$ cat src/rtl/io_btn.sv
// io_btn: memory-mapped debounced push-button input with W1C press flags and press counters
module io_btn #(
    parameter int NBTN       = 3,
    parameter int DB_CYCLES  = 50000,
    parameter int DBW        = 16,
    parameter int ACTIVE_LOW = 1
) (
    input  logic        clk,
    input  logic        rst_n,
    input  logic [NBTN-1:0] btn_in,
    input  logic [3:0]  st_we_io,
    input  logic [9:0]  st_adr_io,
    input  logic [31:0] st_data_io,
    input  logic        ld_re_io,
    input  logic [9:0]  ld_adr_io,
    output logic [31:0] ld_data_io
);
    localparam int NPC = (NBTN < 4) ? NBTN : 4;
    localparam logic [DBW-1:0] DB_LAST = DBW'(DB_CYCLES - 1);
    logic [NBTN-1:0] r_s1, r_s2, r_stable, r_flags;
    logic [NBTN-1:0][DBW-1:0] r_db;
    logic [NPC-1:0][7:0] r_pc;
    logic r_clr;
    logic [NBTN-1:0] w_upd, w_press;
    logic w_st_flags, w_st_ctrl;
    logic [31:0] w_count, w_rd;
    logic w_unused;
    assign w_unused = &{1'b0, st_we_io[3:1], st_data_io};
    assign w_st_flags = st_we_io[0] && st_adr_io == 10'h1;
    assign w_st_ctrl = st_we_io[0] && st_adr_io == 10'h3;
    always_comb begin
        w_upd = '0;
        w_count = '0;
        for (int i = 0; i < NBTN; i++) w_upd[i] = (r_db[i] == DB_LAST) && (r_s2[i] != r_stable[i]);
        w_press = w_upd & r_s2;
        for (int i = 0; i < NPC; i++) w_count[8*i +: 8] = r_pc[i];
        w_rd = (ld_adr_io == 10'h0) ? 32'(r_stable) :
               (ld_adr_io == 10'h1) ? 32'(r_flags) :
               (ld_adr_io == 10'h2) ? w_count : 32'h0;
    end
    always_ff @(posedge clk or negedge rst_n) begin
        if (!rst_n) begin
            r_s1 <= '0;
            r_s2 <= '0;
            r_stable <= '0;
            r_db <= '0;
            r_flags <= '0;
            r_clr <= 1'b0;
            r_pc <= '0;
            ld_data_io <= '0;
        end else begin
            r_s1 <= (ACTIVE_LOW != 0) ? ~btn_in : btn_in;
            r_s2 <= r_s1;
            for (int i = 0; i < NBTN; i++)
                r_db[i] <= (r_s2[i] == r_stable[i] || w_upd[i]) ? '0 : r_db[i] + 1'b1;
            r_stable <= r_stable ^ w_upd;
            // press sets after the clear so a same-cycle press survives the W1C store
            r_flags <= (w_st_flags ? (r_flags & ~st_data_io[NBTN-1:0]) : r_flags) | w_press;
            r_clr <= w_st_ctrl & st_data_io[0];
            for (int i = 0; i < NPC; i++)
                r_pc[i] <= r_clr ? 8'h0 : r_pc[i] + {7'h0, w_press[i]};
            if (ld_re_io) ld_data_io <= w_rd;
        end
    end
endmodule

$ cat config.mk
export PLATFORM = ihp-sg13g2
export DESIGN_NAME = io_btn
export DESIGN_NICKNAME = d
export VERILOG_FILES = /design/src/rtl/io_btn.sv
export SDC_FILE = /design/constraint.sdc
export NUM_CORES = 1
export LEC_CHECK = 0
export BUFFER_PORTS_ARGS = -buffer_cell sg13g2_buf_1
export CAP_MARGIN = 20
export CORE_MARGIN = 30
export CORE_UTILIZATION = 45
export CTS_CLUSTER_SIZE = 4
export DETAILED_ROUTE_END_ITERATION = 10
export HOLD_SLACK_MARGIN = 0.15
export PLACE_DENSITY_LB_ADDON = 0.25
export SLEW_MARGIN = 25
export SYNTH_ARGS = -nofsm -noshare
export SYNTH_HDL_FRONTEND = slang
export SYNTH_SLANG_ARGS = --single-unit
export TNS_END_PERCENT = 1
$ cat constraint.sdc
create_clock -name clk -period 1.18 [get_ports clk]
set_input_delay 0.118 -clock clk [delete_from_list [all_inputs] [get_ports clk]]
set_output_delay 0.118 -clock clk [all_outputs]
set_load 0.02 [all_outputs]
# == Word level (Yosys, flattened, before mapping) ==
# Cells that the tools add are included.
# classes
addsub,6
bitwise,7
eq_ne,13
n_mux,10
n_reduce_logical,9
# ops
op,n
2-to-1 mux 24 bit,3
"adder 16 x 1 -> 16 bit, second input constant",3
"equality test 16 bit, second input constant",3
2-to-1 mux 16 bit,3
adder 8 x 1 -> 8 bit,3
2-to-1 mux 8 bit,3
"equality test 10 x 1 -> 1 bit, second input constant",2
"equality test 10 x 2 -> 1 bit, second input constant",2
logical NOT 10 bit,1
bitwise AND 3 bit,2
NOT 3 bit,2
logical AND 1 bit,5
equality test 1 bit,3
logical OR 1 bit,3
2-to-1 mux 3 bit,1
!= test 1 bit,3
OR 3 bit,1
XOR 3 bit,1
bitwise AND 1 bit,1
# word_totals
output_inout_bits,32
word_cells,57
in_bits,62
register_bits,117

# == Logic depth before layout (Yosys ltp) ==
# Gate-level depths: netlist of run 1.
# logic_depth
depth_word,5
mapped_depth,9
depth_no_buf,5

# == Least setup slack after synthesis of run 1 ==
# No wires, ideal clock.
# synth_timing
path_kind,register -> register
from,register r_db[0] (netlist bit)
to,register r_pc[7] (netlist bit)
required_time_ns,1.055
setup_ns,0.125
arrival_ns,1.080
stages_incl_launch_ff,8
synth_period_minus_slack_ns,1.205
setup_slack_ns,-0.025
cell_sequence,dfrbpq_1 -> and4_1 -> buf_1 -> nand4_1 -> buf_2 -> nor4_2 -> nand4_1 -> a21oi_1
# synth_between
elab_chain_len,5
# synth_lines
item,line,text
start: declaration,21,logic [NBTN-1:0][DBW-1:0] r_db;
start signal: indexed assignment,55,r_db[i] <= (r_s2[i] == r_stable[i] || w_upd[i]) ? '0 : r_db[i] + 1'b1;
equality test 16 bit,34,for (int i = 0; i < NBTN; i++) w_upd[i] = (r_db[i] == DB_LAST) && (r_s2[i] != r_stable[i]);
logical AND 1 bit,34,
bitwise AND 3 bit,35,w_press = w_upd & r_s2;
adder 8 x 1 -> 8 bit,61,"r_pc[i] <= r_clr ? 8'h0 : r_pc[i] + {7'h0, w_press[i]};"
2-to-1 mux 8 bit,61,
end signal: indexed assignment,61,
end: declaration,22,logic [NPC-1:0][7:0] r_pc;
# Every way passes these cells.
# A chain may end at the register's enable or synchronous reset.

# == Worst setup path in the final report of run 1 ==
# layout_timing
from,register r_db[3] (netlist bit)
to,register r_pc[4] (netlist bit)
# The elaborated chain is that of the path after synthesis.

==> run_results.csv, run 1 <==
group,metric,value,unit
timing,drv_slew,0,
logic_synthesis,synth.distinct_cells,32,
critical_path,reg2regPathDepth,7,
global_routing,antenna_found_initial,0,
route,wl_metal3,6440,µm
logic_synthesis,yosys.area.top_type,"dfrbpq_1",
die,die_area,42100,µm²
die,fp.dieW,205,µm
critical_path,path_max_fanout,4,
die,start_util,45.7,%
timing,fin_skew,8.66,ps
critical_path,start_kind,"register",
clock_network,clockRootBuffer,"buf_8",
clock_network,htreeDepth,4,
clock_network,clock_latency,290,ps
finish,drive_above_1_share,9.14,%
route,wl_metal4,166,µm
global_routing,grt.overflow.total,0,
logic_synthesis,ys_top_cells_by_area,"dfrbpq_1, nor2_1, xor2_1",
critical_path,worstPathArrival,1340,ps
timing,fmax,860,MHz
die,fp-row-count,38,
place,dp_hpwl,12300,µm
clock_network,cts_num_sinks,109,
finish,design_area,11500,µm²
status,status,"finished, violations left",
place,gp_congestion,0.541,
timing,fin_crit_sh,98.6,%
finish,multi_input_comb_area,3680,µm²
min_path,hp-class,"reg2reg",
min_path,hp-start,"r_s1[1]",
die,io_pins,94,
finish,regArea,5350,µm²
critical_path,path_class,"reg2reg",
clock_network,cts_tree,"built",
critical_path,endpoint_kind,"register",
finish,n_antenna_cell,0,
timing,hold_viol,0,
finish,fill_cells,1098,
logic_synthesis,ys_ff_latch,109,
finish,syn_to_final_growth,21.6,%
timing,fin_crit,1160,ps
route,drc,0,
global_routing,grt_pass1_wl,25400,µm
clock_network,clk_pin_slew,30,ps
logic_synthesis,avgSynthCellArea,17.8,µm²
logic_synthesis,synth_flop_cell,"dfrbpq_1",
clock_network,clk_path_buf_depth,2,
logic_synthesis,synth_common_cells,"dfrbpq_1, nor2_1, nand3_1",
place,dpl_cell_area,10400,µm²
die,die-height,205,µm
logic_synthesis,synth.top_cell.area_share,56.3,%
route,drt-vias-per-instance,5.66,
global_routing,grt_usage,5.11,%
route,wl_metal2,9510,µm
status,violations,"max-fanout violations",
route,vias,3899,
critical_path,worstReg2RegEnd,"r_pc[4]",
critical_path,reg2reg_slack,20,ps
timing,drv_fanout,1,
critical_path,r2r_start,"r_db[3]",
logic_synthesis,synth_warnings,1,
route,dr.pass1.iters,4,
timing,finalSetupViolCount,0,
power,p_leak,0.647,µW
min_path,hold_path_depth,0,
die,tap_cells,0,
timing,slew_headroom,90.9,%
logic_synthesis,yosysSeqAreaShare,56.3,%
min_path,holdPathEnd,"r_s2[1]",
route,antenna_left,0,
global_routing,grt_max_degree,17,
place,numPortBuffers,53,
timing,tightest_slew,229,ps
finish,finalNetCount,750,
global_routing,grt_pass1_vias,4112,
logic_synthesis,synth.cell_area,9480,µm²
power,ir_drop,0.00742,V
power,p_per_area,723,nW/µm²
flow_run,drv_cap,0,
clock_network,numCtsBuffers,17,
logic_synthesis,synthMostInstantiatedCell,"dfrbpq_1",
route,wire_per_inst,23.4,µm
route,drtIter0Drc,136,
timing,grt_setup_unrepaired,"yes",
critical_path,cp.required,1360,ps
route,wirelength,16100,µm
logic_synthesis,synthCells,533,
timing,tns,0,ps
die,coreArea,20800,µm²
how the worst max path moves through the flow:
stage	startpoint	endpoint	slack [ps]	cells past startpoint
2_1_floorplan	r_db[0]	r_pc[7]	-3	7
3_3_place_gp	r_db[13]	r_pc[7]	-10	6
3_5_place_dp	r_db[0]	r_pc[7]	-40	6
4_1_cts	r_db[3]	r_pc[4]	-10	7
5_1_grt	r_db[11]	r_pc[7]	-50	7
6_report	r_db[3]	r_pc[4]	20	7
cells in the final DEF (no fill, tap or decap), drive strengths merged:
cell type,instances
a21o,3
a21oi,6
a22oi,3
and2,5
and4,6
buf,166
dfrbpq,109
dlygate4sd3,15
inv,44
mux2,7
nand2,30
nand2b,5
nand3,42
nand3b,2
nand4,26
nor2,80
nor2b,6
nor3,11
nor4,14
o21ai,26
or2,5
or3,1
or4,2
tielo,8
xnor2,29
xor2,38
logic make-up after synthesis:
family	after synthesis	synth area share, %
DFF	109	56.3
muxes	7	1.34
other	1	0.0766
AOI/OAI and AO/OA	38	3.81
and+or+nand+nor	235	22.6
xor gates and xnor gates	67	10.3
buffers and inverters	76	5.57
stage by stage:
step / hold WS [ps] / setup WS (ps) / instances / power, µW / util, %
floorplan: 169 / -2.78 / 540 / 5180 / -
global placement: 185 / -12.9 / 649 / 5290 / 50.0
detailed placement: 184 / -37.5 / 651 / 5300 / 50.1
CTS: 192 / -10.6 / 688 / 8390 / 55.2
global route: 197 / -51.5 / 689 / 8540 / 55.6
finish: 192 / 17.0 / 689 / 8330 / 55.6
state kept, by name, indices dropped and copies added, names as in the netlist:
| register | count |
|---|---|
| r_clr | 1 |
| r_s1 | 3 |
| r_pc | 24 |
| r_stable | 3 |
| ld_data_io | 24 |
| r_db | 48 |
| r_s2 | 3 |
| r_flags | 3 |
report_power, final:
part	switching, µW	total (µW)	internal (µW)
logic	138	234	95.8
registers	18.5	5050	5030
clock network	1020	3050	2030
what timing repair did:
action / CTS / global route
pin swaps: 3 / 10
gates cloned: 0 / 0
hold buffers: 15 / 0
gates resized for setup: 4 / 14
endpoints found under the hold margin: 11 / 0
setup buffers: 2 / 1
endpoints found under the setup margin: 17 / 42
area by class of cell:
type | instances | share of cell area (%)
Clock buffer | 17 | 6.50
Tie cell | 8 | 0.504
Sequential cell | 109 | 46.4
Timing Repair Buffer | 164 | 12.6
Inverter | 41 | 1.94
Multi-Input combinational cell | 347 | 31.9
Clock inverter | 3 | 0.142
metal layers:
metal / track usage [%] / vias to the layer above / part of all wire [%]
Metal3: 7.69 / 35 / 40
Metal4: 0 / 0 / 1.0
Metal1: - / 2159 / -
Metal5: 0 / - / 0
Metal2: 13.4 / 1705 / 59
critical path, cell delays in order, from the launching register on:
cell and delay (ps):
dfrbpq_1 180, and4_1 180, nand4_1 130, buf_4 120, buf_1 120, nor4_2 160, xnor2_1 120, nor2_1 40
(Power assumes the default switching activity.)
==> inputs of run 2 (changes only) <==
--- a/config.mk
+++ b/config.mk
@@ -7,7 +7,7 @@
 export LEC_CHECK = 0
 export BUFFER_PORTS_ARGS = -buffer_cell sg13g2_buf_1
 export CAP_MARGIN = 20
-export CORE_MARGIN = 30
+export CORE_MARGIN = 20
 export CORE_UTILIZATION = 45
 export CTS_CLUSTER_SIZE = 4
 export DETAILED_ROUTE_END_ITERATION = 10
==> run_results.csv, run 2 (synthesis gave the netlist of run 1 again) <==
group,metric,value,unit
finish,finalNetCount,757,
place,dpl_worst_slack,-31.2,ps
timing,whs,193,ps
die,die_area,34300,µm²
die,coreArea,20300,µm²
critical_path,worstReg2RegEnd,"r_pc[5]",
global_routing,grt_pass1_vias,4162,
die,tap_cells,0,
critical_path,max_stage_delay,210,ps
power,ir_drop,0.0111,V
route,wl_metal3,6790,µm
finish,top_regs,"r_db x48, ld_data_io x24, r_pc x24",
finish,regMostFlops,"r_db",
critical_path,cp_num_cells,7,
clock_network,clk_path_buf_depth,2,
critical_path,r2r_start,"r_db[2]",
clock_network,numCtsBuffers,17,
die,die-height,185,µm
flow_run,drv_cap,0,
global_routing,grt_usage,6.42,%
status,violations,"max-fanout violations",
clock_network,clock_latency,300,ps
min_path,holdPathEnd,"r_s2[1]",
finish,fin_cells,696,
critical_path,worstPathArrival,1350,ps
place,dp_hpwl,11900,µm
finish,final_cell_mix,"buf_1, dfrbpq_1, nor2_1, inv_1, nand3_1",
min_path,hp-class,"reg2reg",
critical_path,cp_cell_sequence,"and4_1 -> nand4_1 -> buf_4 -> nor4_2 -> buf_1 -> xnor2_1 -> nor2_1",
die,io_pins,94,
min_path,hp-start,"r_s1[1]",
place,dp_cells,653,
status,status,"finished, violations left",
global_routing,grt_pass1_wl,25400,µm
finish,layout_commonest_cell,"buf_1",
clock_network,clk_pin_slew,30,ps
die,fp.dieW,185,µm
timing,tightest_slew,263,ps
timing,fin_crit,1180,ps
critical_path,startpoint,"r_db[2]",
route,drtIter0Drc,155,
timing,drv_fanout,1,
route,antenna_left,0,
critical_path,path_max_fanout,6,
route,wire_per_inst,22.7,µm
route,wl_metal4,350,µm
finish,syn_to_final_growth,22.4,%
route,wirelength,15800,µm
critical_path,reg2regPathDepth,7,
critical_path,critical_path.slowest_cell,"nor4_2",
finish,largest_reg_flops,48,
timing,hold_viol,0,
power,finalPower,8350,µW
route,vias,4016,
critical_path,path_class,"reg2reg",
timing,fmax,849,MHz
die,fp-row-count,37,
timing,fin_skew,5.41,ps
timing,grt_setup_unrepaired,"yes",
timing,tns,0,ps
timing,drv_slew,0,
route,dr.pass1.iters,4,
timing,finalSetupViolCount,0,
finish,drive_above_1_share,10.5,%
global_routing,antenna_found_initial,0,
clock_network,cts_tree,"built",
critical_path,endpoint_kind,"register",
critical_path,cp.required,1360,ps
finish,fill_cells,1068,
place,gp_congestion,0.501,
global_routing,grt_max_degree,17,
critical_path,start_kind,"register",
finish,n_antenna_cell,0,
power,p_per_area,719,nW/µm²
critical_path,reg2reg_slack,3,ps
clock_network,htreeDepth,4,
timing,fin_crit_sh,99.8,%
min_path,hold_path_depth,0,
route,drt-vias-per-instance,5.77,
clock_network,cts_num_sinks,109,
global_routing,grt.overflow.total,0,
clock_network,clockRootBuffer,"buf_8",
route,drc,0,
critical_path,cp_top_family,"simple AND/OR/NAND/NOR gates",
critical_path,crit_buf_inv,2,
route,wl_metal2,8680,µm
power,p_leak,0.611,µW
timing,timing.final.ws_setup,2.80,ps
die,start_util,46.8,%
place,numPortBuffers,53,
timing,slew_headroom,89.5,%
## run 2: repair_timing
item,in CTS,in global routing
setup buffers,2,6
setup endpoints to repair,3,56
endpoints found under the hold margin,11,0
gates resized for setup,3,17
pin swaps,5,18
hold buffers,15,0
## run 2: per-layer routing
layer,vias to the layer above,global-route usage (%),share of wire [%]
Metal1,2166,-,-
Metal2,1797,16.4,55
Metal3,53,9.94,43
Metal4,0,0.132,2.2
Metal5,-,0,0
## run 2: where the power goes
group	switching [µW]	internal [µW]	total, µW
clock	1020	2040	3050
combinational	141	106	247
sequential	16.9	5030	5050
## run 2: worst reg2reg max path, delay by kind of cell (launching register included)
kind | cells | stage delay [ps]
buf+inv | 2 | 250
flops | 1 | 180
xor+xnor | 1 | 90
simple gates | 4 | 530
## run 2: area by class of cell
type / count / area, µm² / area share [%]
flip-flops and latches: 109 / 5350 / 46.1
multi-input cells: 347 / 3650 / 31.5
repair buffers: 171 / 1550 / 13.4
clock buffers: 17 / 749 / 6.46
inverters: 41 / 223 / 1.92
tie cells: 8 / 58.1 / 0.500
clock inverters: 3 / 16.3 / 0.141
## run 2: worst max path at each step
| stage | slack (ps) | end |
|---|---|---|
| 2_1_floorplan | -3 | r_pc[7] |
| 3_3_place_gp | 10 | r_pc[7] |
| 3_5_place_dp | -30 | r_pc[7] |
| 4_1_cts | -7 | r_pc[7] |
| 5_1_grt | -60 | r_pc[5] |
| 6_report | 3 | r_pc[5] |
## run 2: metrics by stage
| step | utilization [%] | instance area [µm²] |
|---|---|---|
| finish | 57.2 | 11600 |
| global route | 57.2 | 11600 |
| CTS | 56.7 | 11500 |
| detailed placement | 51.6 | 10500 |
| global placement | 51.6 | 10500 |
| floorplan | - | 9530 |
==> inputs of run 3 (changes only) <==
--- a/config.mk
+++ b/config.mk
@@ -7,7 +7,6 @@
 export LEC_CHECK = 0
 export BUFFER_PORTS_ARGS = -buffer_cell sg13g2_buf_1
 export CAP_MARGIN = 20
-export CORE_MARGIN = 20
 export CORE_UTILIZATION = 45
 export CTS_CLUSTER_SIZE = 4
 export DETAILED_ROUTE_END_ITERATION = 10
==> run_results.csv, run 3 (synthesis gave the netlist of run 1 again) <==
group,metric,value,unit
status,status,"finished, violations left",
status,violations,"max-fanout violations",
route,vias,3991,
finish,fin_cells,697,
place,numPortBuffers,53,
finish,drive_above_1_share,10.9,%
timing,fmax,863,MHz
finish,syn_to_final_growth,23.7,%
timing,fin_crit,1160,ps
min_path,hp-class,"reg2reg",
route,antenna_left,0,
finish,final_cell_mix,"buf_1, dfrbpq_1, nor2_1, inv_1, nand3_1",
finish,finalNetCount,758,
clock_network,numCtsBuffers,17,
timing,fin_crit_sh,98.1,%
die,fp-row-count,38,
global_routing,grt_pass1_wl,26100,µm
critical_path,path_max_fanout,8,
route,drt-vias-per-instance,5.73,
die,coreArea,20800,µm²
critical_path,path_class,"reg2reg",
route,drtIter0Drc,206,
critical_path,worstPathArrival,1330,ps
global_routing,grt_pass1_vias,4165,
die,die-height,180,µm
critical_path,cp.required,1360,ps
route,wl_metal4,234,µm
finish,regMostFlops,"r_db",
critical_path,start_kind,"register",
route,wl_metal2,9180,µm
critical_path,endpoint_kind,"register",
clock_network,clock_latency,300,ps
route,dr.pass1.iters,4,
die,die_area,32400,µm²
timing,hold_viol,0,
clock_network,cts_num_sinks,109,
power,switching_share,14.2,%
place,dp_cells,656,
die,start_util,45.7,%
finish,regArea,5350,µm²
clock_network,cts_tree,"built",
flow_run,drv_cap,0,
power,power.switching,1190,µW
power,ir_drop,0.00625,V
clock_network,clk_pin_slew,30,ps
finish,largest_reg_flops,48,
finish,layout_commonest_cell,"buf_1",
timing,drv_slew,0,
route,wirelength,15800,µm
timing,finalSetupViolCount,0,
timing,fin_skew,7.01,ps
timing,grt_setup_unrepaired,"yes",
die,tap_cells,0,
route,drc,0,
power,pwr-share-clk,36.6,%
finish,top_regs,"r_db x48, ld_data_io x24, r_pc x24",
global_routing,grt_usage,6.77,%
finish,n_antenna_cell,0,
power,p_leak,0.638,µW
place,dp_hpwl,11700,µm
route,top_layer_used,"Metal4",
power,p_int,7180,µW
clock_network,clk_path_buf_depth,2,
route,wl_metal3,6340,µm
die,fp.dieW,180,µm
global_routing,grt_max_degree,17,
clock_network,htreeDepth,4,
timing,timing.final.ws_setup,21.9,ps
finish,fill_cells,1083,
die,io_pins,94,
power,p_seq_share,60.3,%
place,gp_congestion,0.524,
global_routing,antenna_found_initial,0,
timing,slew_headroom,87.0,%
route,wire_per_inst,22.6,µm
finish,multi_input_comb_area,3700,µm²
timing,tightest_slew,327,ps
power,comb_power_share,3.1,%
global_routing,grt.overflow.total,0,
clock_network,clockRootBuffer,"buf_8",
place,dpl_worst_slack,-17.6,ps
power,p_per_area,714,nW/µm²
timing,drv_fanout,1,
[run 3: power by group through the flow]
stage                     Clock (µW)  Sequential (µW)  Combinational, µW
after floorplan                    0             5100               84.8
after global placement             0             5090                219
after detailed placement           0             5090                224
after CTS                       3130             5040                254
after global routing            3260             5040                285
final                           3070             5040                259
[run 3: per-stage QoR]
stage	util, %	hold slack [ps]	TNS (ps)	instance area [µm²]	power (µW)
detailed placement	50.9	186	-26.5	10600	5310
global route	56.5	201	-632	11700	8590
global placement	50.9	185	-22.1	10600	5310
finish	56.5	193	0	11700	8370
CTS	55.9	194	0	11600	8420
floorplan	-	169	-2.78	9530	5180
[run 3: cell type report]
cell class                      count  area share (%)
Timing Repair Buffer              172            13.9
Sequential cell                   109            45.6
Clock buffer                       17            6.39
Clock inverter                      3           0.139
Multi-Input combinational cell    347            31.5
Inverter                           41            1.90
Tie cell                            8           0.495
[run 3: layer usage]
layer / vias up / track usage (%)
Metal3: 58 / 9.96
Metal4: 0 / 0.0412
Metal1: 2162 / -
Metal2: 1771 / 18.0
Metal5: - / 0
[run 3: what timing repair did]
action,4_1_cts,5_1_grt
hold buffers,15,0
setup endpoints to repair,4,52
setup buffers,2,5
endpoints found under the hold margin,12,0
gates resized for setup,1,17
pin swaps,5,15
[run 3: path summary, 6_finish.rpt]
check	startpoint	end	slack, ps	depth (start not counted)
worst max-delay path	r_db[33]	r_pc[16]	20	6
worst min-delay path	r_s1[0]	r_s2[0]	190	0
worst max register to register	r_db[33]	r_pc[16]	20	6
worst min register to register	r_s1[0]	r_s2[0]	190	0
max in group asynchronous	rst_n	ld_data_io[3]	610	3
min in group asynchronous	rst_n	r_pc[22]	360	2
[run 3: worst max-delay path, stage by stage, from the launching register on]
cell      delay, ps
dfrbpq_1        180
nand4_1         200
nor4_2          190
buf_8           130
nand4_1         160
xor2_1          140
nor2_2           50
